--- src/rtl/alu_rb_pkg.sv ---
// Shared sizes and payload types for the ALU result bank.
// Optional build macro: RB_OVERWRITE_PROTECT_EN (drop writes to unread entries).
package alu_rb_pkg;

    localparam int unsigned DEPTH  = 8;
    localparam int unsigned ADDR_W = 3;
    localparam int unsigned DATA_W = 8;
    localparam int unsigned FLAG_W = 4;
    localparam int unsigned CNT_W  = 4;

    typedef struct packed {
        logic gt;
        logic st;
        logic eq;
        logic v;
    } alu_flags_t;

    typedef struct packed {
        alu_flags_t          flags;
        logic [DATA_W-1:0]   data;
    } alu_rb_entry_t;

endpackage

--- src/rtl/alu_rb_count.sv ---
// Occupancy counter driven by entry set/clear strobes; full/empty registered
// alongside count so all three always agree in the same cycle.
module alu_rb_count
    import alu_rb_pkg::*;
#(
    parameter int unsigned DEPTH = alu_rb_pkg::DEPTH
) (
    input  logic             clk,
    input  logic             reset,
    input  logic             set,
    input  logic             clr,
    output logic [CNT_W-1:0] count,
    output logic             full,
    output logic             empty
);

    logic [CNT_W-1:0] count_d;

    // set and clr may both fire (different entries), netting zero change
    always_comb begin
        count_d = count + CNT_W'(set) - CNT_W'(clr);
    end

    always_ff @(posedge clk) begin
        if (reset) begin
            count <= '0;
            full  <= 1'b0;
            empty <= 1'b1;
        end else begin
            count <= count_d;
            full  <= (count_d == CNT_W'(DEPTH));
            empty <= (count_d == '0);
        end
    end

endmodule

--- src/rtl/alu_result_bank.sv ---
// Small bank of ALU results with per-entry valid bits; reads consume entries.
// Build macro RB_OVERWRITE_PROTECT_EN: writes to unread entries are dropped.
module alu_result_bank
    import alu_rb_pkg::*;
#(
    parameter int unsigned DEPTH  = alu_rb_pkg::DEPTH,
    parameter int unsigned DATA_W = alu_rb_pkg::DATA_W
) (
    input  logic              clk,
    input  logic              reset,
    input  logic              wr_en,
    input  logic [ADDR_W-1:0] wr_addr,
    input  logic [DATA_W-1:0] wr_data,
    input  logic [FLAG_W-1:0] wr_flags,
    input  logic              rd_req,
    input  logic [ADDR_W-1:0] rd_addr,
    output logic              rd_valid,
    output logic              rd_miss,
    output logic [DATA_W-1:0] rd_data,
    output logic [FLAG_W-1:0] rd_flags,
    output logic [DEPTH-1:0]  valid_mask,
    output logic [CNT_W-1:0]  count,
    output logic              full,
    output logic              empty,
    output logic              overwrite_err
);

    logic [DATA_W-1:0] data_mem  [DEPTH];
    alu_flags_t        flags_mem [DEPTH];

    logic             wr_hit;
    logic             rd_hit;
    logic             same_addr;
    logic             overwrite;
    logic             store;
    logic             set_strb;
    logic             clr_strb;
    logic [DEPTH-1:0] valid_d;

    // Same-address read+write hands out the old entry and keeps the new one,
    // so it is neither an overwrite nor a change in occupancy.
    always_comb begin
        wr_hit    = valid_mask[wr_addr];
        rd_hit    = valid_mask[rd_addr];
        same_addr = (wr_addr == rd_addr);
        overwrite = wr_en & wr_hit & ~(rd_req & same_addr);
`ifdef RB_OVERWRITE_PROTECT_EN
        store     = wr_en & ~overwrite;
`else
        store     = wr_en;
`endif
        set_strb  = wr_en & ~wr_hit;
        clr_strb  = rd_req & rd_hit & ~(wr_en & same_addr);
    end

    always_comb begin
        valid_d = valid_mask;
        if (clr_strb) begin
            valid_d[rd_addr] = 1'b0;
        end
        if (wr_en) begin
            valid_d[wr_addr] = 1'b1;
        end
    end

    // Storage is never reset; valid bits alone decide visibility
    always_ff @(posedge clk) begin
        if (store) begin
            data_mem[wr_addr]  <= wr_data;
            flags_mem[wr_addr] <= alu_flags_t'(wr_flags);
        end
    end

    always_ff @(posedge clk) begin
        if (reset) begin
            valid_mask    <= '0;
            rd_valid      <= 1'b0;
            rd_miss       <= 1'b0;
            rd_data       <= '0;
            rd_flags      <= '0;
            overwrite_err <= 1'b0;
        end else begin
            valid_mask    <= valid_d;
            rd_valid      <= rd_req & rd_hit;
            rd_miss       <= rd_req & ~rd_hit;
            overwrite_err <= overwrite;
            if (rd_req && rd_hit) begin
                rd_data  <= data_mem[rd_addr];
                rd_flags <= FLAG_W'(flags_mem[rd_addr]);
            end
        end
    end

    alu_rb_count #(
        .DEPTH (DEPTH)
    ) u_count (
        .clk   (clk),
        .reset (reset),
        .set   (set_strb),
        .clr   (clr_strb),
        .count (count),
        .full  (full),
        .empty (empty)
    );

endmodule

--- config.mk ---
export PLATFORM = asap7
export DESIGN_NAME = alu_result_bank
export DESIGN_NICKNAME = d
export VERILOG_FILES = /design/src/rtl/alu_rb_pkg.sv /design/src/rtl/alu_rb_count.sv /design/src/rtl/alu_result_bank.sv
export SDC_FILE = /design/constraint.sdc
export NUM_CORES = 1
export LEC_CHECK = 0
export BUFFER_PORTS_ARGS = -buffer_cell BUFx4_ASAP7_75t_R
export CAP_MARGIN = 10
export CORE_MARGIN = 1.2
export CORE_UTILIZATION = 40
export CORNER = BC
export CTS_BUF_LIST = BUFx8_ASAP7_75t_R
export DETAILED_ROUTE_END_ITERATION = 10
export PLACE_DENSITY_LB_ADDON = 0.12
export SLEW_MARGIN = 25
export SYNTH_ARGS = -nofsm -noshare
export SYNTH_HDL_FRONTEND = slang
export SYNTH_SLANG_ARGS = --single-unit
--- constraint.sdc ---
# times in ps, capacitances in fF
create_clock -name clk -period 520 [get_ports clk]
set_input_delay 104 -clock clk [delete_from_list [all_inputs] [get_ports clk]]
set_output_delay 104 -clock clk [all_outputs]
set_load 10 [all_outputs]
Word level (Yosys, flattened, before mapping). Memory sizes are Yosys's and may differ from the RTL's. A register that Yosys moved wholly into a read port is not among the register bits. Cells that the tools add are included.

Register bits: 17. Memory bits (writable): 96. Bits of input ports: 22. Output and inout port bits: 29. Word-level logic and storage cells: 48. Memories kept: 2.

Memories: data_mem (depth 8, bits a word 8, read ports 1, clocked after Yosys merged registers in 1, wr ports 1, RTL line alu_result_bank.sv:28) `logic [DATA_W-1:0] data_mem [DEPTH];`; flags_mem (depth 8, bits a word 4, read ports 1, clocked after Yosys merged registers in 1, wr ports 1, RTL line alu_result_bank.sv:29) `alu_flags_t flags_mem [DEPTH];`.

$add $sub $neg: 2. Order comparisons: 4. Eq/ne operators: 2. Muxes and demuxes: 12. Bitwise operators: 15. Reductions and logical operators: 4.

Operators by type and width (number): 8-bit 2-to-1 mux (2); 1-bit AND (8); 8-bit AND (1); 3-bit by 4-bit < comparator with 1-bit output (second input constant) (2); 8-bit inverter (1); 8-bit bitwise OR (1); 1-bit binary-select mux with 3-bit select (2); 1-bit demux with 3-bit select (2); 3-bit by 1-bit greater-or-equal comparator with 1-bit output (second input constant) (2); 1-bit 2-to-1 mux (6); 4-bit by 1-bit adder with 4-bit output (1); 4-bit equality test (second input constant) (1); 4-bit zero test (1); 1-bit inverter (4); 4-bit by 1-bit subtractor with 4-bit output (1); 3-bit equality test (1); 1-bit logical AND (3).

Longest topological paths before layout. Gate-level depths: netlist of run 1.

Depth in word-level cells: 9. Mapped depth: 12. Mapped depth without buffers: 11.

Modules after synthesis. Synthesis of run 1 repeated with hierarchy kept, for this count alone.

Cell total of the unflattened synthesis: 610. Area total of the unflattened synthesis: 81.808 sq um.

Modules (own cells, without submodules): alu_result_bank (instances 1, cells an instance 575, area an instance 76.676 sq um, sequential area each 34.700 sq um); alu_rb_count (instances 1, cells an instance 35, area an instance 5.132 sq um, sequential area each 1.750 sq um).

Worst setup path before layout of run 1. OpenSTA, ideal clock, no wires.

Path kind: input to register. From: input rd_addr[0]. To: register u_count.full. Library setup time: 15.4 ps. Arrival: 342.8 ps. Required time: 504.6 ps. Setup slack: 161.9 ps. Cell stages on the path: 12. Path buffers: 1. Cell sequence: BUFx6f > OR3x1 > OAI21x1 > AOI221x1 > AOI21x1 > XNOR2x2 > AND2x2 > FAx1 > XNOR2x2 > XNOR2x2 > AND2x2 > AND4x2.

Cells in the longest elaborated chain, start to end: 6. Elaborated cells on any way between the ends: 9. Those cells by class: add/sub (1); eq/ne (2); mux (2); bitwise (4).

RTL lines: from (decl) (RTL line alu_result_bank.sv:16) `input logic [ADDR_W-1:0] rd_addr,`; 1-bit binary-select mux with 3-bit select or 3-bit equality test (tied branches) (RTL line alu_result_bank.sv:44, alu_result_bank.sv:45); 1-bit 2-to-1 mux (not written as such) or 1-bit AND (tied branches) (RTL line alu_result_bank.sv:44, alu_result_bank.sv:53); 1-bit AND or 1-bit inverter (tied branches) (RTL line alu_result_bank.sv:53) `clr_strb = rd_req & rd_hit & ~(wr_en & same_addr);`; 1-bit AND (*) (RTL line alu_result_bank.sv:53); 4-bit by 1-bit subtractor with 4-bit output (*) (RTL line alu_rb_count.sv:21) `count_d = count + CNT_W'(set) - CNT_W'(clr);`; 4-bit equality test (*) (RTL line alu_rb_count.sv:31) `full <= (count_d == CNT_W'(DEPTH));`; to (signal assigned) (RTL line alu_rb_count.sv:31); to (decl) (RTL line alu_rb_count.sv:13) `output logic full,`.

Every way passes the cells marked *; elsewhere a longest branch is shown, timed or not. The select of a mux whose other input is x is not followed. A chain may end at the register's enable or synchronous reset.

Final worst setup path of run 1.
From: input rd_addr[2]. To: register u_count.full.

Same word-level chain as after synthesis.

==> flow_metrics.tcl, run 1 <==
set metrics [dict create \
    path_max_fanout 11 \
    cts_max_path_buffers 2 \
    final_min_period_over_clock_period_pct 63.15 \
    first_pass_grt_wire_length_microns 2612 \
    remaining_drc_errors 0 \
    clock-root-buffer "BUFx8" \
    clock.fmax_mhz 3045 \
    placement_rows 51 \
    htreeDepth 4 \
    vias 5191 \
    run_status "completed" \
    critPathRequiredTime_ps 556 \
    core_region_area_sq_um 194.1 \
    cts-hold-fix-buffers 0 \
    vias_in_the_first_global_route 4636 \
    post_synth.cell_area_avg_sq_um 0.1357 \
    grt.total_usage_pct 7.664 \
    final_layout_size_suffix_gt1_share_pct 18.33 \
    dieWidth_microns 16.54 \
    clkLatencyLatePin_ps 48 \
    worstHoldPathType "flip-flop to flip-flop" \
    die_height_microns 16.54 \
    synth.largest_area_cell "DFFHQNx1" \
    cts_made_buffers 17 \
    cts_num_sinks 125 \
    setup_violations 0 \
    synth.area.top_cells "DFFHQNx1, AO21x1, NOR2x1" \
    fin_tns_setup_ps 0 \
    synth_top_cell_area_share_pct 45.60 \
    worst_path_largest_cell_delay_ps 31 \
    timing.critical_path.cells "BUFx4 -> OR3x1 -> OAI21x1 -> AOI221x1 -> AOI21x1 -> XNOR2x2 -> AND2x2 -> FAx1 -> XNOR2x2 -> XNOR2x2 -> AND2x2 -> AND4x2" \
    dp_hpwl_microns 1053 \
    slew_viol_final 0 \
    fin_crit_ps 328.4 \
    gpl.final_weighted_congestion 0.5403 \
    grt_max_degree 26 \
    synthToLayoutAreaGrowth_pct 11.00 \
    rsz0062_at_grt "no" \
    layout.filler_cells 958 \
    floorplan.die_area_sq_um 273.5 \
    design.final.nets 633 \
    relSlewSlack_pct 40.72 \
    reg2reg_setup_slack_ps 229 \
    postCtsSetupRepairBufs 0 \
    slowest_stage "AOI221x1" \
    global_route.overflow_total 0 \
    antenna-diode-count 0 \
    placement.io_buffers 50 \
    synth_ff_type "DFFHQNx1" \
    tritoncts "done" \
    synth-seq-area-share_pct 45.60 \
    drt_wl_total_microns 1697 \
    place_ws_ps 141.6 \
    synth_async_reset_ratio_pct 0 \
    finalHoldViolations 0 \
    combined_area_of_the_multi_input_logic_cells_sq_um 37.67 \
    worstMarginPinSlew_ps 189.7 \
    final-seq-area_sq_um 36.45 \
    drv.max_cap_violation_count 0 \
    vias_per_cell 7.170 \
    timing.reg2reg.worst_path_depth 11 \
    yosysWarnings 1 \
    end_kind "flip-flop" \
    io_pins 51 \
    initial_core_util_pct 41.19 \
    worst_setup_sp_type "primary input" \
    avgRoutedWirePerCell_microns 2.344 \
    p_leak_nw 50.93 \
    firstDrtPassIters 5 \
    syn_nets 612 \
    detailedRoute.firstIterationViolations 78 \
    cellPowerDensity_nw_per_um2 12200 \
    crit_type "primary input to flip-flop" \
    postSynthCellCount 589 \
    synth_area_sq_um 79.94 \
    critPathArrivalTime_ps 365 \
    cpMostUsedCell "XNOR2x2" \
    cts_resized 0 \
    drtAntennaViolNets 0 \
    vdd_ir_drop_max_v 0.002669 \
    finalClockSkew_ps 4.108 \
    cts.reportedPaths.clkPinSlew_ps 11 \
    synth-seq-cells 125 \
    worst_slack_ps 191.6 \
    timing.hold.worst_path_depth 2 \
    netlist-cell-type-count 30 \
]
cells in the mapped netlist (2+ instances only):
| cell | n |
|---|---|
| AND3x1 | 19 |
| OR4x1 | 4 |
| XNOR2x2 | 4 |
| AO21x1 | 92 |
| AOI22x1 | 2 |
| AND4x1 | 3 |
| NAND2x1 | 31 |
| OR2x2 | 2 |
| XOR2x2 | 3 |
| BUFx2 | 43 |
| OAI22x1 | 48 |
| BUFx6f | 4 |
| INVx1 | 46 |
| OR5x1 | 12 |
| OAI21x1 | 10 |
| AND2x2 | 11 |
| AOI21x1 | 9 |
| XNOR2x1 | 2 |
| OR3x1 | 7 |
| NOR2x1 | 92 |
| DFFHQNx1 | 125 |
| OA21x2 | 12 |
path summary, 6_finish.rpt:
kind,start,to
hold / removal,rd_data[3]$_SDFFE_PP0P_,rd_data[3]$_SDFFE_PP0P_
setup reg to reg,valid_mask[2]$_SDFF_PP0_,u_count.full$_SDFF_PP0_
setup / recovery,rd_addr[2],u_count.full$_SDFF_PP0_
hold reg to reg,rd_data[3]$_SDFFE_PP0P_,rd_data[3]$_SDFFE_PP0P_
cell families after synthesis:
logic type	Yosys count	synth area share, %
AND/OR/NAND/NOR	183	20.66
AO/OA/AOI/OAI	177	24.37
flip-flops	125	45.60
buffers and inverters	94	7.277
XOR/XNOR	9	1.842
adder cells (fa/ha/maj)	1	0.2553
critical path, delay by kind of cell:
| kind | cells | cell delay [ps] |
|---|---|---|
| AO/OA/AOI/OAI | 3 | 58 |
| XOR/XNOR | 3 | 79 |
| adder cells (fa/ha/maj) | 1 | 17 |
| AND/OR/NAND/NOR | 4 | 82 |
| buffers and inverters | 1 | 22 |
stage by stage:
stage               instance area (sq um)  instances  hold slack, ps  util, %  power, mW
floorplan                           79.94        589           43.68        -     0.7152
global placement                    84.21        693           44.87    43.39     0.7465
detailed placement                  84.21        693           44.90    43.39     0.7488
CTS                                 88.73        724           45.54    45.72      1.086
global route                        88.73        724           46.61    45.72      1.111
finish                              88.73        724           45.22    45.72      1.082
where the power goes:
group | switching (mW) | internal [mW] | leakage, nW
Sequential | 0.0603 | 0.469 | 19.4
Combinational | 0.0992 | 0.111 | 27.7
Clock | 0.139 | 0.204 | 3.79
Total | 0.299 | 0.783 | 50.9
area by class of cell:
type	count	area share, %
Sequential cell	125	41.08
Clock buffer	23	4.535
Inverter	46	2.267
Timing Repair Buffer	50	5.751
Clock inverter	8	0.5587
Multi-Input combinational cell	370	42.46
Tap cell	102	3.352
registers in the layout (all words and copies together), names as in the netlist:
signal / cells
data_mem: 64
flags_mem: 32
rd_data: 8
valid_mask: 8
rd_flags: 4
u_count.count: 4
overwrite_err: 1
rd_miss: 1
rd_valid: 1
u_count.empty: 1
u_count.full: 1
layer usage:
layer | share of wire (%) | routed length [microns] | GRT usage, %
M2 | 43 | 731 | 17.94
M3 | 48 | 810 | 14.91
M4 | 6.8 | 116 | 2.242
M5 | 2.3 | 39 | 2.269
M6 | 0 | 0 | 0
M7 | 0 | 0 | 0
layout by cell type, fill, tap and decap left out, drive strengths merged:
cell type    n
DFFHQN     125
NOR2        92
AO21        92
BUF         73
INV         54
OAI22       48
NAND2       31
AND3        19
OA21        12
OR5         12
AND2        11
OAI21       10
AOI21        9
OR3          7
XNOR2        6
OR4          4
AND4         4
XOR2         3
AOI22        2
OR2          2
OA211        1
AOI221       1
AND5         1
AO33         1
AO31         1
FA           1
(Power assumes the default switching activity.)
==> inputs of run 2 (changes only) <==
clock period = 340 ps   (was 520 ps; I/O delays follow)
==> run 2 against run 1 <==
Compared with the run above: setup slack worse by 130 ps; combinational power grew 53%; die area unchanged; power increased by 52%; first-iteration DRC count grew 71%; register-to-register slack worse by 160 ps; critical path depth is the same; non-clock buffer count increased by 17.
==> flow_metrics.tcl, run 2 (synthesis results as in run 1) <==
set metrics [dict create \
    layout_common_cells "DFFHQNx1, NOR2x1, AO21x1, BUFx4, INVx1" \
    timing.hold.ws_ps 39.17 \
    post-route-util_pct 46.48 \
    critPathArrivalTime_ps 316 \
    p_leak_nw 52.96 \
    largest_register_ff_count 64 \
    clock.fmax_mhz 3580 \
    cts_resized 0 \
    postCtsSetupRepairBufs 0 \
    largest-register "data_mem" \
    core_region_area_sq_um 194.1 \
    vdd_ir_drop_max_v 0.004209 \
    first_pass_grt_wire_length_microns 2611 \
    cts_made_buffers 17 \
    p_comb_share_pct 19.6 \
    placement_rows 51 \
    global_route.overflow_total 0 \
    dieWidth_microns 16.54 \
    run_status "completed" \
    netSwitchingFraction_pct 27.85 \
    gpl.final_weighted_congestion 0.5344 \
    setup_violations 0 \
    final_min_period_over_clock_period_pct 82.15 \
    crit_type "primary input to flip-flop" \
    tritoncts "done" \
    timing.critical_path.cells "BUFx4 -> XOR2x2 -> OR4x1 -> NAND2x1 -> AOI21x1 -> XNOR2x2 -> AND2x2 -> FAx1 -> XNOR2x2 -> XNOR2x2 -> AND2x2 -> AND4x2" \
    dp_hpwl_microns 1089 \
    fin_crit_ps 279.3 \
    placement.io_buffers 50 \
    worstHoldPathType "primary input to flip-flop" \
    worstMarginPinSlew_ps 134.9 \
    drv.max_cap_violation_count 0 \
    relSlewSlack_pct 57.83 \
    clkLatencyLatePin_ps 47 \
    p_sw_uw 457.9 \
    path_max_fanout 10 \
    layout_top_registers "data_mem (64), flags_mem (32)" \
    design.final.nets 650 \
    power.total_mw 1.644 \
    grt_max_degree 26 \
    avgRoutedWirePerCell_microns 2.266 \
    final_layout_size_suffix_gt1_share_pct 20.50 \
    io_pins 51 \
    clock-root-buffer "BUFx8" \
    fin_tns_setup_ps 0 \
    cellInternalPower_mw 1.186 \
    floorplan.die_area_sq_um 273.5 \
    p_seq_share_pct 49.2 \
    detailedRoute.firstIterationViolations 133 \
    finalClockSkew_ps 2.955 \
    slew_viol_final 0 \
    vias_in_the_first_global_route 4798 \
    cts_num_sinks 125 \
    htreeDepth 4 \
    drtAntennaViolNets 0 \
    cts-hold-fix-buffers 0 \
    finalHoldViolations 0 \
    synthToLayoutAreaGrowth_pct 12.84 \
    initial_core_util_pct 41.19 \
    worst_setup_sp_type "primary input" \
    drt_wl_total_microns 1679 \
    end_kind "flip-flop" \
    layout_commonest_cell "DFFHQNx1" \
    vias_per_cell 6.978 \
    slowest_stage "OR4x1" \
    vias 5171 \
    cts.reportedPaths.clkPinSlew_ps 11 \
    antenna-diode-count 0 \
    firstDrtPassIters 3 \
    die_height_microns 16.54 \
    power.clock.fraction_pct 31.2 \
    rsz0062_at_grt "no" \
    grt.total_usage_pct 7.562 \
    worst_path_largest_cell_delay_ps 30 \
    cellPowerDensity_nw_per_um2 18220 \
    critPathRequiredTime_ps 377 \
    remaining_drc_errors 0 \
    cpMostUsedCell "XNOR2x2" \
    cts_max_path_buffers 2 \
]
-- run 2: changes by cell type in the layout (fill, tap and decap cells not counted), sizes merged --
cell / previous run / this run
BUF: 73 / 89
INV: 54 / 55
-- run 2: cell type report --
cell class,count,area (sq um)
repair buffers,67,6.707
well taps,102,2.974
multi-input cells,370,37.67
fillers,994,103.9
flip-flops and latches,125,36.45
clock inverters,9,0.5395
inverters,46,2.012
clock buffers,22,3.849
-- run 2: through the flow --
step	setup WS, ps	cell area (sq um)	cells
2_1_floorplan	17.87	79.94	589
5_1_grt	53.84	90.21	741
3_5_place_dp	9.721	85.82	710
6_report	60.69	90.21	741
3_3_place_gp	12.10	85.82	710
4_1_cts	63.04	90.21	741
-- run 2: per-layer routing --
| metal | share of wire [%] | global-route usage, % | routed length [microns] |
|---|---|---|---|
| M3 | 47 | 14.38 | 794 |
| M7 | 0 | 0 | 0 |
| M4 | 5.5 | 2.032 | 93 |
| M6 | 0 | 0 | 0 |
| M5 | 2.3 | 2.138 | 39 |
| M2 | 45 | 18.35 | 752 |
-- run 2: power by group through the flow --
| stage | clock (mW) | combinational (mW) | sequential, mW |
|---|---|---|---|
| global placement | 0 | 0.319 | 0.824 |
| global route | 0.538 | 0.337 | 0.815 |
| detailed placement | 0 | 0.321 | 0.824 |
| floorplan | 0 | 0.276 | 0.818 |
| CTS | 0.519 | 0.323 | 0.810 |
| finish | 0.513 | 0.322 | 0.809 |
-- run 2: worst paths after layout --
kind | start | endpoint | slack, ps | cells after the start
worst max-delay path | rd_addr[1] | u_count.full$_SDFF_PP0_ | 61 | 12
worst min-delay path | rd_req | rd_miss$_SDFF_PP0_ | 39 | 2
worst max register to register | valid_mask[2]$_SDFF_PP0_ | u_count.full$_SDFF_PP0_ | 64 | 11
worst min register to register | rd_data[5]$_SDFFE_PP0P_ | rd_data[5]$_SDFFE_PP0P_ | 45 | 2
-- run 2: critical path: cells and delay by family --
family	cells	cell delay (ps)
buf+inv	1	22
compound gates	1	12
xor+xnor	4	94
fa+ha+maj	1	17
simple gates	5	101
==> inputs of run 3 (changes only) <==
ABC_AREA = 1   (was not set)
clock period = 250 ps   (was 340 ps; I/O delays follow)
==> run 3 against run 2 <==
Compared with the run above: flip-flop and latch count did not move; count of clock-buffer cells in the layout fell by 2; sequential share of layout area shrank 5.0 points; routed wire length up 8.6%; synthesized cell count grew 23%; hold slack lost 16 ps; setup slack lost 45 ps; critical path depth unchanged.
==> flow_metrics.tcl, run 3 <==
set metrics [dict create \
    synth_simple_gate_area_share_pct 23.55 \
    placement_rows 54 \
    yosysWarnings 1 \
    cts.reportedPaths.clkPinSlew_ps 12 \
    post-route-util_pct 48.06 \
    netlist-cell-type-count 31 \
    postSynthCellCount 723 \
    final-instance-count-excl-fill 936 \
    design.final.nets 839 \
    floorplan.die_area_sq_um 294.0 \
    synth_top_cell_area_share_pct 41.90 \
    antenna-diode-count 0 \
    timing.hold.worst_path_depth 2 \
    post_synth.cell_area_avg_sq_um 0.1203 \
    drtAntennaViolNets 0 \
    fin_crit_ps 234.6 \
    clock-root-buffer "BUFx8" \
    reg2reg_setup_slack_ps 15 \
    setup_violations 0 \
    largest-register "data_mem" \
    layout_common_cells "INVx1, DFFHQNx1, NOR2x1, AO21x1, BUFx4" \
    die_height_microns 17.15 \
    syn_nets 746 \
    finalHoldViolations 0 \
    synth_ff_type "DFFHQNx1" \
    io_pins 51 \
    postCtsSetupRepairBufs 0 \
    path_max_fanout 4 \
    vias 6054 \
    dp_hpwl_microns 1299 \
    avgRoutedWirePerCell_microns 1.948 \
    synth_compound_area_share_pct 22.44 \
    worstMarginPinSlew_ps 78.76 \
    largest_register_ff_count 64 \
    layout_commonest_cell "INVx1" \
    final_layout_size_suffix_gt1_share_pct 20.77 \
    grt_max_degree 26 \
    place_ws_ps -21.74 \
    vias_per_cell 6.468 \
    synth_most_common_cell "INVx1" \
    gpl.final_weighted_congestion 0.5498 \
    firstDrtPassIters 3 \
    critPathRequiredTime_ps 285 \
    timing.reg2reg.worst_path_depth 12 \
    layout_top_registers "data_mem (64), flags_mem (32)" \
    layout.filler_cells 1162 \
    initial_core_util_pct 40.62 \
    synth_area_sq_um 86.98 \
    relSlewSlack_pct 75.39 \
    placement.io_buffers 50 \
    cts_num_sinks 125 \
    finalClockSkew_ps 3.236 \
    first_pass_grt_wire_length_microns 2886 \
    drv.max_cap_violation_count 0 \
    vias_in_the_first_global_route 5676 \
    p_leak_nw 61.53 \
    detailedRoute.firstIterationViolations 106 \
    critPathArrivalTime_ps 270 \
    cts_max_path_buffers 2 \
    synth_async_reset_ratio_pct 0 \
    cts_made_buffers 17 \
    dieWidth_microns 17.15 \
    post_synth_fa_ha_maj_area_fraction_pct 0.2347 \
    end_kind "flip-flop" \
    synth-seq-area-share_pct 41.90 \
    cts_resized 0 \
    synth.largest_area_cell "DFFHQNx1" \
    worstHoldPathType "primary input to flip-flop" \
    synth.area.top_cells "DFFHQNx1, NOR2x1, AO21x1" \
    grt.total_usage_pct 7.672 \
    vdd_ir_drop_max_v 0.004909 \
    slew_viol_final 0 \
    run_status "completed" \
    rsz0062_at_grt "no" \
    htreeDepth 4 \
    synth_common_cells "INVx1, DFFHQNx1, NOR2x1" \
    synth-seq-cells 125 \
    tritoncts "done" \
    final_min_period_over_clock_period_pct 93.83 \
    synth_xor_area_share_pct 0.7375 \
    dp.cells 905 \
    power.total_mw 2.124 \
    worst_slack_ps 15.42 \
    cts-hold-fix-buffers 0 \
    crit_type "flip-flop to flip-flop" \
    clock.fmax_mhz 4263 \
    cellPowerDensity_nw_per_um2 20640 \
    drt_wl_total_microns 1823 \
    global_route.overflow_total 0 \
    timing.hold.ws_ps 22.75 \
    remaining_drc_errors 0 \
    synth_comb_area_leader "simple AND/OR/NAND/NOR gates" \
    core_region_area_sq_um 214.2 \
    clkLatencyLatePin_ps 47 \
    synthToLayoutAreaGrowth_pct 18.32 \
    worst_setup_sp_type "flip-flop" \
]
[run 3: cell count changes in the layout (fill, tap and decap cells not counted), moves of 11 or more]
cell,before,now
BUFx3,15,45
AO21x1,92,103
AOI21x1,9,22
NAND2x1,31,47
AO22x1,0,38
BUFx6f,2,15
NOR2x1,92,116
INVx1,49,145
OAI22x1,48,0
[run 3: path summary, 6_finish.rpt]
path,from,endpoint
worst min-delay path,wr_flags[2],flags_mem[1][2]$_DFFE_PP_
worst max-delay path,valid_mask[0]$_SDFF_PP0_,u_count.empty$_SDFF_PP1_
worst max register to register,valid_mask[0]$_SDFF_PP0_,u_count.empty$_SDFF_PP1_
worst min register to register,data_mem[0][6]$_DFFE_PP_,data_mem[0][6]$_DFFE_PP_
[run 3: area by class of cell]
type / instances / area (sq um) / share of cell area [%]
Sequential cell: 125 / 36.46 / 35.43
Multi-Input combinational cell: 410 / 40.91 / 39.75
Tap cell: 108 / 3.149 / 3.060
Inverter: 152 / 6.823 / 6.630
Clock inverter: 11 / 0.8456 / 0.8216
Timing Repair Buffer: 110 / 11.23 / 10.91
Clock buffer: 20 / 3.499 / 3.400
[run 3: worst max-delay path, cell delays in order, from the launching register on]
cell and delay [ps]:
DFFHQNx2 49, INVx2 9, NAND2x1 11, AOI21x1 9, OAI21x1 13, AOI21x1 14
NAND3x2 18, AOI21x1 15, FAx1 38, INVx1 12, NOR2x1 11, OAI21x1 13
OAI21x1 10
[run 3: cell families (layout without fill, tap and decap cells)]
group                      Yosys count  count (layout)
AOI/OAI and AO/OA                  187             187
adders and majority gates            1               1
DFF                                125             125
xor gates and xnor gates             4               4
buffers and inverters              188             293
and+or+nand+nor                    218             218
[run 3: where the power goes]
part / internal (mW) / total, mW / switching, mW
Combinational: 0.194 / 0.438 / 0.244
Clock: 0.381 / 0.694 / 0.313
Sequential: 0.952 / 0.991 / 0.0393
[run 3: layer usage]
layer	GRT usage, %	routed length (microns)	vias to the layer above	share of wire, %
M2	18.20	796	3299	44
M4	1.765	113	44	6.2
M3	15.29	873	240	48
M5	1.992	40	0	2.2
M1	-	-	2471	-
M6	0	0	0	0
M7	0	0	-	0
[run 3: through the flow]
| step | area [sq um] | TNS (ps) |
|---|---|---|
| global route | 102.9 | 0 |
| finish | 102.9 | 0 |
| CTS | 102.9 | 0 |
| global placement | 98.56 | -68.17 |
| floorplan | 87.23 | -91.74 |
| detailed placement | 98.56 | -77.87 |
